--- config.mk ---
export PLATFORM = ihp-sg13g2
export DESIGN_NAME = keycode_mapper
export DESIGN_NICKNAME = d
export VERILOG_FILES = /design/src/rtl/keycode_mapper.sv
export SDC_FILE = /design/constraint.sdc
export NUM_CORES = 1
export LEC_CHECK = 0
export ABC_AREA = 1
export BUFFER_PORTS_ARGS = -buffer_cell sg13g2_buf_1
export CAP_MARGIN = 25
export CORE_UTILIZATION = 60
export CTS_BUF_LIST = sg13g2_buf_4 sg13g2_buf_8
export CTS_CLUSTER_DIAMETER = 50
export DETAILED_ROUTE_END_ITERATION = 7
export PLACE_DENSITY = 0.92
export SLEW_MARGIN = 20
export SYNTH_ARGS = -nofsm -noshare
export SYNTH_HDL_FRONTEND = slang
export SYNTH_SLANG_ARGS = --single-unit
--- constraint.sdc ---
create_clock -name Clk -period 2.1 [get_ports Clk]
set_input_delay 0.315 -clock Clk [delete_from_list [all_inputs] [get_ports Clk]]
set_output_delay 0.315 -clock Clk [all_outputs]
set_load 0.01 [all_outputs]
--- src/rtl/keycode_mapper.sv ---
// PS/2 scan-code parser that tracks held WASD keys and produces a registered 8-way direction code.
// Optional macro ARROW_KEYS_EN also maps the E0-prefixed arrow keys onto the same flags.
module keycode_mapper #(
  parameter int TIMEOUT_CYCLES = 50000
) (
  input  logic       Clk,
  input  logic       Reset,
  input  logic [7:0] scan_code,
  input  logic       code_valid,
  input  logic [1:0] gameState,
  output logic [3:0] keycode,
  output logic       keyPress,
  output logic [3:0] held
);

  typedef enum logic [1:0] {
    IDLE    = 2'd0,
    BRK     = 2'd1,
    EXT     = 2'd2,
    EXT_BRK = 2'd3
  } state_t;

  localparam logic [7:0]  BREAK_PREFIX = 8'hF0;
  localparam logic [7:0]  EXT_PREFIX   = 8'hE0;
  localparam logic [15:0] TIMEOUT_LAST = 16'(TIMEOUT_CYCLES - 1);

  state_t      state_reg, state_next;
  logic [15:0] count_reg, count_next;
  logic [3:0]  held_reg, held_next;
  logic [3:0]  keycode_reg, keycode_next;
  logic        key_press_reg, key_press_next;

  logic [3:0]  wasd_mask;
  logic        v_up, v_down, h_left, h_right;
  logic [3:0]  direction;
  logic        play;

  // Flag bit order is {up, left, down, right}.
  always_comb begin
    wasd_mask = 4'b0000;
    case (scan_code)
      8'h1D:   wasd_mask = 4'b1000;
      8'h1C:   wasd_mask = 4'b0100;
      8'h1B:   wasd_mask = 4'b0010;
      8'h23:   wasd_mask = 4'b0001;
      default: wasd_mask = 4'b0000;
    endcase
  end

`ifdef ARROW_KEYS_EN
  logic [3:0] arrow_mask;

  always_comb begin
    arrow_mask = 4'b0000;
    case (scan_code)
      8'h75:   arrow_mask = 4'b1000;
      8'h6B:   arrow_mask = 4'b0100;
      8'h72:   arrow_mask = 4'b0010;
      8'h74:   arrow_mask = 4'b0001;
      default: arrow_mask = 4'b0000;
    endcase
  end
`endif

  // A byte arriving on the timeout cycle wins over the timeout.
  always_comb begin
    state_next = state_reg;
    count_next = count_reg;
    held_next  = held_reg;
    if (code_valid) begin
      count_next = 16'd0;
      case (state_reg)
        IDLE: begin
          if (scan_code == BREAK_PREFIX) begin
            state_next = BRK;
          end else if (scan_code == EXT_PREFIX) begin
            state_next = EXT;
          end else begin
            held_next = held_reg | wasd_mask;
          end
        end
        BRK: begin
          if (scan_code != BREAK_PREFIX) begin
            held_next  = held_reg & ~wasd_mask;
            state_next = IDLE;
          end
        end
        EXT: begin
          if (scan_code == BREAK_PREFIX) begin
            state_next = EXT_BRK;
          end else begin
`ifdef ARROW_KEYS_EN
            held_next = held_reg | arrow_mask;
`endif
            state_next = IDLE;
          end
        end
        EXT_BRK: begin
`ifdef ARROW_KEYS_EN
          held_next = held_reg & ~arrow_mask;
`endif
          state_next = IDLE;
        end
        default: state_next = IDLE;
      endcase
    end else if (state_reg != IDLE) begin
      if (count_reg == TIMEOUT_LAST) begin
        state_next = IDLE;
        count_next = 16'd0;
      end else begin
        count_next = count_reg + 16'd1;
      end
    end
  end

  // Opposing keys on one axis cancel each other.
  assign v_up    = held_next[3] & ~held_next[1];
  assign v_down  = held_next[1] & ~held_next[3];
  assign h_left  = held_next[2] & ~held_next[0];
  assign h_right = held_next[0] & ~held_next[2];
  assign play    = (gameState == 2'b01);

  always_comb begin
    direction = 4'h0;
    case ({v_up, v_down, h_left, h_right})
      4'b0000: direction = 4'h0;
      4'b1000: direction = 4'h1;
      4'b0010: direction = 4'h2;
      4'b0100: direction = 4'h3;
      4'b0001: direction = 4'h4;
      4'b1010: direction = 4'h5;
      4'b1001: direction = 4'h6;
      4'b0110: direction = 4'h7;
      4'b0101: direction = 4'h8;
      default: direction = 4'h0;
    endcase
  end

  always_comb begin
    keycode_next   = play ? direction : 4'h0;
    key_press_next = play & (|held_next);
  end

  always_ff @(posedge Clk or posedge Reset) begin
    if (Reset) begin
      state_reg     <= IDLE;
      count_reg     <= 16'd0;
      held_reg      <= 4'b0000;
      keycode_reg   <= 4'h0;
      key_press_reg <= 1'b0;
    end else begin
      state_reg     <= state_next;
      count_reg     <= count_next;
      held_reg      <= held_next;
      keycode_reg   <= keycode_next;
      key_press_reg <= key_press_next;
    end
  end

  assign keycode  = keycode_reg;
  assign keyPress = key_press_reg;
  assign held     = held_reg;

endmodule
==> results of run 1 <==
[synth_stat cells (all sizes together)]
library cell   n
nand3b         1
nor3          13
and3           2
nand4          5
inv           32
buf            2
nor2          26
a22oi          2
dfrbpq        27
nand2b         4
nor4           8
o21ai         10
and2           4
nand2         35
a21oi         12
nor2b          2
a221oi         1
nand3         11
[worst max-delay path: cells and delay by family (launching register included)]
kind	cells	cell delay, ns
simple gates	8	1.05
flops	1	0.20
[cell type report]
cell class | count | area share
sequential | 27 | 0.443
inverter | 32 | 0.0596
clock inverter | 1 | 0.00182
multi-input combinational | 136 | 0.405
timing repair buffer | 27 | 0.0657
clock buffer | 5 | 0.0243
[stage by stage]
step,setup WS (ns),std cells,utilization,hold slack [ns],power [W]
after CTS,0.728,228,0.691,0.297,0.00110
after global routing,0.549,228,0.691,0.316,0.00114
after floorplan,0.939,197,-,0.265,0.000868
after global placement,0.724,222,0.673,0.277,0.000906
final,0.714,228,0.691,0.296,0.00109
after detailed placement,0.667,222,0.673,0.283,0.000912
[worst paths after layout]
check,cells past startpoint,to
min in group asynchronous,2,count_reg[1]$_DFFE_PP0P_
worst max-delay path,8,count_reg[11]$_DFFE_PP0P_
worst min register to register,2,count_reg[15]$_DFFE_PP0P_
worst min-delay path,2,count_reg[15]$_DFFE_PP0P_
worst max register to register,8,count_reg[11]$_DFFE_PP0P_
max in group asynchronous,4,count_reg[11]$_DFFE_PP0P_
[logic make-up after synthesis]
kind of cell,synth area share
buffers and inverters,0.0786
DFF,0.482
AOI/OAI and AO/OA,0.0858
and+or+nand+nor,0.354
[power by group through the flow]
stage	combinational [W]	sequential, W	clock, W
2_1_floorplan	0.000101	0.000767	0
3_3_place_gp	0.000138	0.000767	0
3_5_place_dp	0.000145	0.000767	0
4_1_cts	0.000145	0.000757	0.000193
5_1_grt	0.000166	0.000759	0.000211
6_report	0.000145	0.000757	0.000188
[per-layer routing]
metal   vias up  track usage
Metal3       58       0.0965
Metal2      619        0.158
Metal5        -            0
Metal1      731            -
Metal4        2      0.00650
==> summary.txt, run 1 <==
Die
  • Core Region: 4320 um2
  • Die span in x: 103 um
  • # Taps: 0
  • # rows: 17
  • Die ar.: 10500 um2
  • Initial Util: 0.636
  • I/O pin cnt: 22
  • Height of the die: 103 um

Clocking
  • Clock Latency Late Sink: 0.19 ns
  • Post-CTS setup buffer count: 0
  • PostCTS Resize Cnt: 0
  • TritonCTS Sinks: 27
  • CTS root buffer: buf_4
  • H-tree depth: 2
  • Worst-path clk slew: 0.05 ns
  • CTS tree: done
  • Hold_buf cts: 0
  • Longest Clk Path Bufs: 2
  • CTS buffer count: 5

Timing
  • Worst-Margin Slew: 0.283 ns
  • Hold Fails Final Rpt: 0
  • RSZ-0062 raised after global routing: false
  • Max-slew violation count: 0
  • Final setup vio count: 0
  • Pins over their fanout limit: 0
  • Tcrit/Tclk final: 0.660
  • Fmax: 722 MHz
  • Max_slew headroom: 0.887
  • Setup TNS: 0 ns
  • Final Critical Period: 1.39 ns
  • Final setup skew: 0.00505 ns

Cells and area
  • Layout cell share with drive strength beyond 1: 0.0658
  • Final instance area: 2980 um2
  • Max FFs per register: 16
  • N_diodes: 0
  • Sequential cell area: 1320 um2
  • Multi-input gate area: 1210 um2
  • Synth-to-Final Area Change: 8.59%
  • Most common cell after layout, fill and taps aside: nand2_1
  • Commonest cells after routing, fill and taps aside: nand2_1 (32), inv_1 (31), dfrbpq_1 (27), buf_1 (27), nor2_1 (25)
  • Final-layout fill cell count: 202
  • Nets@finish: 242

Critical path
  • Critical path's slowest cell: nand4_1
  • Setup crit start: count_reg[1]$_DFFE_PP0P_
  • Worst Path Required: 2.15 ns
  • Startpoint types: flip-flop
  • Crit Path Max Fanout: 6
  • R2R Setup Slk: 0.71 ns
  • CP arrival: 1.44 ns
  • Largest stage delay on the critical path: 0.25 ns
  • Worst setup EP type: flip-flop
  • R2R Path Start: count_reg[1]$_DFFE_PP0P_
  • Setup CP Type: reg2reg
  • CP cell instances: nand2_2, nor3_2, nand4_1, nor3_2, nand2_2, nor2_2, nor2_1, nor3_1

Power
  • Comb pwr share: 0.133
  • Clock share of power: 0.172
  • Internal: 0.000877 W
  • PD cells: 365 nW/um2
  • Net Sw Frac: 0.195
  • Switch Pwr: 0.000213 W
  • Flop pwr share: 0.695
  • Peak VDD IR: 0.00300 V
  • Lkg Pwr: 97.7 nW

Logic synthesis
  • Seq/Total Area, Yosys: 0.482
  • Synth Cell Area: 2750 um2
  • Yosys reg bits: 27
  • Syn_area_per_cell: 13.9 um2
  • Post-synth top area share: 0.482
  • Cells after synthesis: 197
  • Synth area leader: dfrbpq_1
  • YS warnings: 1
  • Top cells by area, synth: dfrbpq_1 (48%), nand2_1 (8.5%), nor2_1 (6.6%)
  • Count of cell types in the netlist: 24
  • Synthesized Nets: 210

Drt
  • Metal3 wire length: 1.95 mm
  • Length of the first detailed-routing pass in iterations: 4
  • # DRC: 0
  • Final WL: 4.45 mm
  • Vias per cell: 6.18
  • WL/cell: 19.5 um
  • Detail Route Antenna Nets: 0
  • Vias: 1410
  • Metal4 routed WL: 268 um
  • Top Metal Used: Metal5
  • Metal2 WL: 2.22 mm
  • Initial drt markers: 114

Min path
  • Hold Crit Start: count_reg[15]$_DFFE_PP0P_
  • Min-delay worst type: reg2reg

Place
  • HPWL after DPL: 3.66 mm
  • Placed Area: 2900 um2
  • Port Buffer Count: 21
  • Final RePlAce weighted congestion: 0.537

Global routing
  • Initial antenna violation count: 0
  • Gr ovfl total: 0
  • Number of global-route vias before repair: 1398
  • Global-route usage over all layers: 0.0629
  • Largest net degree at the start of global routing: 9
  • First-pass GRT wire length: 7.55 mm

Flow run
  • MaxCap Viol Count: 0

Outcome
  • Status: finished, final reports clean
No activity file was read; power rests on OpenSTA's default activity.
==> run 2: changes to the inputs <==
--- a/config.mk
+++ b/config.mk
@@ -8,11 +8,12 @@
 export ABC_AREA = 1
 export BUFFER_PORTS_ARGS = -buffer_cell sg13g2_buf_1
 export CAP_MARGIN = 25
-export CORE_UTILIZATION = 60
+export CORE_ASPECT_RATIO = 1.25
+export CORE_UTILIZATION = 53
 export CTS_BUF_LIST = sg13g2_buf_4 sg13g2_buf_8
 export CTS_CLUSTER_DIAMETER = 50
 export DETAILED_ROUTE_END_ITERATION = 7
-export PLACE_DENSITY = 0.92
+export PLACE_DENSITY = 0.87
 export SLEW_MARGIN = 20
 export SYNTH_ARGS = -nofsm -noshare
 export SYNTH_HDL_FRONTEND = slang
==> constraint.sdc (replaced) <==
create_clock -name Clk -period 1.2 [get_ports Clk]
set_input_delay 0.18 -clock Clk [delete_from_list [all_inputs] [get_ports Clk]]
set_output_delay 0.18 -clock Clk [all_outputs]
set_load 0.01 [all_outputs]
==> run 2 against run 1 <==
  * Global-route usage grew 0.27 points
  * Worst setup slack lost 0.75 ns
  * Clock-buffer cell count is the same
  * Hold slack lost 0.10 ns
  * Critical path type unchanged
  * Via count grew 8.4%
  * The flow now finishes with violations (negative setup slack)
==> summary.txt, run 2 (synthesized netlist as in run 1, its figures left out) <==
Drt
  • Detail Route Antenna Nets: 0 (unchanged)
  • Vias: 1529 (+8.4%)
  • Final WL: 5.46 mm (+23%)
  • Length of the first detailed-routing pass in iterations: 4 (unchanged)
  • Vias per cell: 5.88 (-4.9%)
  • # DRC: 0 (unchanged)
  • Initial drt markers: 139 (+22%)
  • WL/cell: 21.0 um (+7.5%)

Clocking
  • CTS root buffer: buf_4
  • Worst-path clk slew: 0.05 ns (about the same)
  • TritonCTS Sinks: 27 (unchanged)
  • H-tree depth: 2 (unchanged)
  • CTS tree: done
  • CTS buffer count: 5 (unchanged)
  • Longest Clk Path Bufs: 2 (unchanged)
  • Hold_buf cts: 0 (unchanged)
  • Clock Latency Late Sink: 0.20 ns (about the same)

Power
  • Lkg Pwr: 107 nW (+9.5%)
  • Peak VDD IR: 0.00645 V (+110%)
  • PD cells: 598 nW/um2 (+64%)

Timing
  • Fmax: 809 MHz (+12%)
  • Hold Fails Final Rpt: 0 (unchanged)
  • Worst-Margin Slew: 0.241 ns (-0.0420 ns)
  • Tcrit/Tclk final: 1.03 (+0.370)
  • Final setup vio count: 7 (+7)
  • Min setup slack post-route: -0.0355 ns (-0.750 ns)
  • RSZ-0062 raised after global routing: true
  • Final setup skew: 0.00304 ns (-0.00201 ns)
  • Final Critical Period: 1.24 ns (-0.150 ns)
  • Setup TNS: -0.124 ns (-0.124 ns)
  • Max_slew headroom: 0.904 (+0.0167)
  • Pins over their fanout limit: 0 (unchanged)
  • Max-slew violation count: 0 (unchanged)

Global routing
  • First-pass GRT wire length: 8.43 mm (+12%)
  • Largest net degree at the start of global routing: 9 (unchanged)
  • Number of global-route vias before repair: 1451 (+3.8%)
  • Initial antenna violation count: 0 (unchanged)
  • Gr ovfl total: 0 (unchanged)
  • Global-route usage over all layers: 0.0656 (+0.00268)

Cells and area
  • Commonest cells after routing, fill and taps aside: buf_1 (53), inv_1 (29), dfrbpq_1 (24)
  • Final Non-Filler Cells: 260 (+14%)
  • Most common cell after layout, fill and taps aside: buf_1
  • Final-layout fill cell count: 235 (+16%)
  • Layout cell share with drive strength beyond 1: 0.204 (+0.138)
  • Nets@finish: 274 (+13%)
  • N_diodes: 0 (unchanged)
  • Synth-to-Final Area Change: 22.7%
  • Max FFs per register: 16 (unchanged)

Critical path
  • CP cell instances: nand2_2, nor3_2, nand4_1, nor3_2, nand2_2, nor2_2, nor2_1, nor3_2
  • Largest stage delay on the critical path: 0.23 ns (-0.02 ns)
  • Crit Path Max Fanout: 6 (unchanged)
  • CP arrival: 1.30 ns (-0.14 ns)
  • Startpoint types: flip-flop
  • Top Family by Delay on Critical Path: simple AND/OR/NAND/NOR gates
  • Most common cell on crit path: nor3_2
  • Worst Path Required: 1.27 ns (-0.88 ns)
  • Setup CP Type: reg2reg
  • Worst setup EP type: flip-flop
  • R2R Setup Slk: -0.04 ns (-0.75 ns)
  • Critical path's slowest cell: nor3_2
  • Worst path bufs/invs: 0 (unchanged)

Outcome
  • Failing checks: negative setup slack
  • Status: finished with violations

Die
  • Height of the die: 115 um (+12%)
  • Die ar.: 11500 um2 (+8.9%)
  • Initial Util: 0.569 (-0.0670)
  • # Taps: 0 (unchanged)
  • # rows: 20 (+3)
  • I/O pin cnt: 22 (unchanged)
  • Core Region: 4830 um2 (+12%)
  • Die span in x: 99.4 um (-3.2%)

Place
  • Port Buffer Count: 21 (unchanged)
  • Final RePlAce weighted congestion: 0.474 (-12%)
  • Placed cells: 243 (+9.5%)
  • HPWL after DPL: 3.85 mm (+5.3%)

Flow run
  • MaxCap Viol Count: 0 (unchanged)

Min path
  • Min-delay worst type: in2reg
-- run 2: stage by stage --
| stage | util | hold WS [ns] | total power [W] | setup WS (ns) | cell area (um2) |
|---|---|---|---|---|---|
| 2_1_floorplan | - | 0.265 | 0.00152 | 0.0652 | 2750 |
| 3_3_place_gp | 0.633 | 0.276 | 0.00162 | -0.00488 | 3060 |
| 3_5_place_dp | 0.633 | 0.285 | 0.00163 | -0.0506 | 3060 |
| 5_1_grt | 0.698 | 0.215 | 0.00210 | -0.129 | 3370 |
| 4_1_cts | 0.661 | 0.184 | 0.00197 | 0.00226 | 3190 |
| 6_report | 0.698 | 0.195 | 0.00202 | -0.0355 | 3370 |
-- run 2: final timing paths --
| path | endpoint | cells past startpoint | startpoint |
|---|---|---|---|
| max | count_reg[11]$_DFFE_PP0P_ | 8 | count_reg[1]$_DFFE_PP0P_ |
| max in group asynchronous | count_reg[1]$_DFFE_PP0P_ | 3 | Reset |
| max reg2reg | count_reg[11]$_DFFE_PP0P_ | 8 | count_reg[1]$_DFFE_PP0P_ |
| min reg2reg | count_reg[15]$_DFFE_PP0P_ | 2 | count_reg[15]$_DFFE_PP0P_ |
| min | keycode[2]$_DFF_PP0_ | 4 | gameState[1] |
| min in group asynchronous | count_reg[13]$_DFFE_PP0P_ | 2 | Reset |
-- run 2: worst register-to-register path, stage by stage, from the launching register on --
cell	delay (ns)
dfrbpq_2	0.19
nand2_2	0.08
nor3_2	0.10
nand4_1	0.17
nor3_2	0.23
nand2_2	0.11
nor2_2	0.08
nor2_1	0.06
nor3_2	0.08
-- run 2: per-layer routing --
metal   routed length (um)  share of wire  GRT usage
Metal5                   0              0          0
Metal4                 386          0.071          0
Metal3                1960           0.36     0.0881
Metal2                3110           0.57      0.183
-- run 2: repair_timing --
action                                  4_1_cts  5_1_grt
pin swaps                                     2       11
endpoints found under the setup margin        4       19
setup buffers                                 3        9
cloned                                        0        0
gates resized for setup                       5       32
-- run 2: where the power goes --
group | internal (W) | switching (W) | total, W
Combinational | 0.000122 | 0.000220 | 0.000343
Clock | 0.000157 | 0.000183 | 0.000340
Sequential | 0.00131 | 0.0000233 | 0.00133
-- run 2: cell type report --
class                   count  area, um2  share of cell area
flip-flops and latches     27       1330               0.394
clock buffers               5       72.6              0.0215
clock inverters             1       5.44             0.00162
multi-input cells         136       1340               0.398
repair buffers             59        439               0.130
inverters                  32        181              0.0539
==> run 3: changes to the inputs <==
--- a/config.mk
+++ b/config.mk
@@ -8,12 +8,12 @@
 export ABC_AREA = 1
 export BUFFER_PORTS_ARGS = -buffer_cell sg13g2_buf_1
 export CAP_MARGIN = 25
-export CORE_ASPECT_RATIO = 1.25
 export CORE_UTILIZATION = 53
 export CTS_BUF_LIST = sg13g2_buf_4 sg13g2_buf_8
 export CTS_CLUSTER_DIAMETER = 50
 export DETAILED_ROUTE_END_ITERATION = 7
 export PLACE_DENSITY = 0.87
+export SKIP_LAST_GASP = 1
 export SLEW_MARGIN = 20
 export SYNTH_ARGS = -nofsm -noshare
 export SYNTH_HDL_FRONTEND = slang
==> run 3 against run 2 <==
  * Hold slack lost 0.0045 ns
  * Clock-buffer cell count is the same
  * Combinational power shrank 10%
  * The flow still finishes with violations (negative setup slack)
  * Worst setup slack lost 0.033 ns
  * Sequential power is essentially flat
  * Utilization shrank 2.3 points
  * Critical path depth grew 1
  * Largest power group unchanged
  * Sequential share of layout area grew 0.84 points
  * Largest cell class is now sequential cells
  * Critical path type unchanged
  * Clock power is essentially flat
  * Register-to-register slack lost 0.03 ns
  * Wire length shrank 4.6%
==> summary.txt, run 3 (synthesized netlist as in run 1, its figures left out) <==
Outcome
  • Failing checks: negative setup slack
  • Status: finished with violations

Clocking
  • Longest Clk Path Bufs: 2 (unchanged)
  • CTS tree: done
  • CTS root buffer: buf_4
  • Worst-path clk slew: 0.05 ns (about the same)
  • H-tree depth: 2 (unchanged)
  • TritonCTS Sinks: 27 (unchanged)
  • Clock Latency Late Sink: 0.19 ns (about the same)
  • Hold_buf cts: 0 (unchanged)
  • CTS buffer count: 5 (unchanged)

Cells and area
  • Multi-input gate area: 1310 um2 (-2.2%)
  • Synth-to-Final Area Change: 19.6%
  • Layout cell share with drive strength beyond 1: 0.145 (-0.0587)
  • Sequential cell area: 1320 um2 (-0.41%)
  • Nets@finish: 269 (-1.8%)
  • N_diodes: 0 (unchanged)
  • Commonest cells after routing, fill and taps aside: buf_1 (53), inv_1 (31), dfrbpq_1 (27)
  • Most common cell after layout, fill and taps aside: buf_1
  • Final-layout fill cell count: 260 (+11%)
  • Max FFs per register: 16 (unchanged)

Place
  • Port Buffer Count: 21 (unchanged)
  • Final RePlAce weighted congestion: 0.504 (+6.4%)
  • HPWL after DPL: 3.83 mm (-0.61%)

Die
  • Die span in x: 107 um (+7.7%)
  • Height of the die: 107 um (-7.4%)
  • # rows: 18 (-10%)
  • # Taps: 0 (unchanged)
  • Initial Util: 0.565 (-0.00467)
  • I/O pin cnt: 22 (unchanged)
  • Core Region: 4870 um2 (+0.83%)
  • Die ar.: 11400 um2 (-0.27%)

Power
  • Flop pwr share: 0.672 (+0.011)
  • Internal: 0.00156 W (-1.6%)
  • Clock share of power: 0.172 (+0.004)
  • Net Sw Frac: 0.207 (-0.00462)
  • PD cells: 600 nW/um2 (+0.27%)
  • Lkg Pwr: 111 nW (+3.8%)
  • Switch Pwr: 0.000408 W (-4.3%)
  • Comb pwr share: 0.156 (-0.014)
  • Peak VDD IR: 0.0122 V (+89%)

Flow run
  • MaxCap Viol Count: 0 (unchanged)

Drt
  • Length of the first detailed-routing pass in iterations: 4 (unchanged)
  • Vias per cell: 5.84 (-0.64%)
  • Initial drt markers: 133 (-4.3%)
  • WL/cell: 20.4 um (-2.7%)
  • Detail Route Antenna Nets: 0 (unchanged)
  • Final WL: 5.21 mm (-4.6%)
  • Vias: 1490 (-2.6%)
  • # DRC: 0 (unchanged)

Timing
  • Worst hold slack: 0.191 ns (-0.00453 ns)
  • Min setup slack post-route: -0.0682 ns (-0.0327 ns)
  • Setup TNS: -0.346 ns (-0.222 ns)
  • Tcrit/Tclk final: 1.06 (+0.0273)
  • Final setup vio count: 8 (+1)
  • Worst-Margin Slew: 0.214 ns (-0.0269 ns)
  • RSZ-0062 raised after global routing: true
  • Pins over their fanout limit: 0 (unchanged)
  • Max_slew headroom: 0.914 (+0.0107)
  • Hold Fails Final Rpt: 0 (unchanged)
  • Max-slew violation count: 0 (unchanged)
  • Final Critical Period: 1.27 ns (+0.0327 ns)
  • Final setup skew: 0.00457 ns (+0.00152 ns)
  • Fmax: 789 MHz (-2.6%)

Critical path
  • Startpoint types: flip-flop
  • Worst Setup EP: count_reg[13]$_DFFE_PP0P_
  • Setup crit start: count_reg[0]$_DFFE_PP0P_
  • CP cell instances: nand2_2, nor3_2, nand4_1, nor3_2, buf_1, nand2_2, nor2_2, nand2b_2, a21oi_1
  • R2R Path Start: count_reg[0]$_DFFE_PP0P_
  • Largest stage delay on the critical path: 0.20 ns (-0.03 ns)
  • Worst Path Required: 1.27 ns (about the same)
  • Crit Path Max Fanout: 5 (-1)
  • R2R Setup Slk: -0.07 ns (-0.03 ns)
  • CP arrival: 1.34 ns (+0.04 ns)
  • Worst setup EP type: flip-flop
  • Critical path's slowest cell: dfrbpq_1
  • Worst-case reg-to-reg path depth: 9 (+1)
  • R2r endpoint: count_reg[13]$_DFFE_PP0P_
  • Setup CP Type: reg2reg

Global routing
  • First-pass GRT wire length: 8.19 mm (-2.8%)
  • Largest net degree at the start of global routing: 9 (unchanged)
  • Initial antenna violation count: 0 (unchanged)
  • Number of global-route vias before repair: 1420 (-2.1%)
  • Gr ovfl total: 0 (unchanged)
  • Global-route usage over all layers: 0.0645 (-0.00105)

Min path
  • Min-delay worst type: in2reg
==> run 3: worst min-delay path by stage <==
| stage | startpoint | endpoint | cells past startpoint |
|---|---|---|---|
| 4_1_cts | gameState[1] | keycode[2]$_DFF_PP0_ | 4 |
| 2_1_floorplan | count_reg[15]$_DFFE_PP0P_ | count_reg[15]$_DFFE_PP0P_ | 2 |
| 5_1_grt | gameState[1] | keycode[2]$_DFF_PP0_ | 4 |
| 6_report | gameState[1] | keycode[2]$_DFF_PP0_ | 4 |
| 3_3_place_gp | count_reg[15]$_DFFE_PP0P_ | count_reg[15]$_DFFE_PP0P_ | 2 |
| 3_5_place_dp | count_reg[15]$_DFFE_PP0P_ | count_reg[15]$_DFFE_PP0P_ | 2 |
==> run 3: layout make-up <==
class                      instances  share of cell area
clock buffer                       5              0.0221
clock inverter                     1             0.00166
inverter                          32              0.0541
multi-input combinational        136               0.400
sequential                        27               0.403
timing repair buffer              54               0.120
==> run 3: what timing repair did <==
| action | in CTS | in global routing |
|---|---|---|
| setup buffers | 4 | 14 |
| resized for setup | 1 | 20 |
| endpoints found under the hold margin | 0 | 0 |
| pin swaps | 0 | 13 |
| endpoints found under the setup margin | 3 | 17 |
==> run 3: through the flow <==
| step | instances | utilization | instance area (um2) | setup WS [ns] | power (W) |
|---|---|---|---|---|---|
| after floorplan | 197 | - | 2750 | 0.0652 | 0.00152 |
| after global placement | 235 | 0.617 | 3000 | 0.0126 | 0.00160 |
| after detailed placement | 235 | 0.617 | 3000 | -0.0281 | 0.00161 |
| after CTS | 245 | 0.639 | 3110 | -0.0107 | 0.00195 |
| after global routing | 255 | 0.675 | 3290 | -0.208 | 0.00205 |
| final | 255 | 0.675 | 3290 | -0.0682 | 0.00197 |
==> run 3: layer usage <==
layer   vias to the layer above  routed length, um  global-route usage
Metal1                      791                  -                   -
Metal2                      637               2800               0.168
Metal3                       62               2080              0.0964
Metal4                        0                325             0.00300
Metal5                        -                  0                   0
==> run 3: critical path, delay by kind of cell (launching register included) <==
kind | cells | cell delay (ns)
buffers and inverters | 1 | 0.13
DFF | 1 | 0.20
and+or+nand+nor | 7 | 0.77
AOI/OAI and AO/OA | 1 | 0.07
==> run 3: power groups by stage <==
stage	clock, W	sequential (W)	combinational (W)
after floorplan	0	0.00134	0.000177
after global placement	0	0.00134	0.000262
after detailed placement	0	0.00134	0.000271
after CTS	0.000352	0.00132	0.000271
after global routing	0.000379	0.00133	0.000350
final	0.000339	0.00133	0.000307
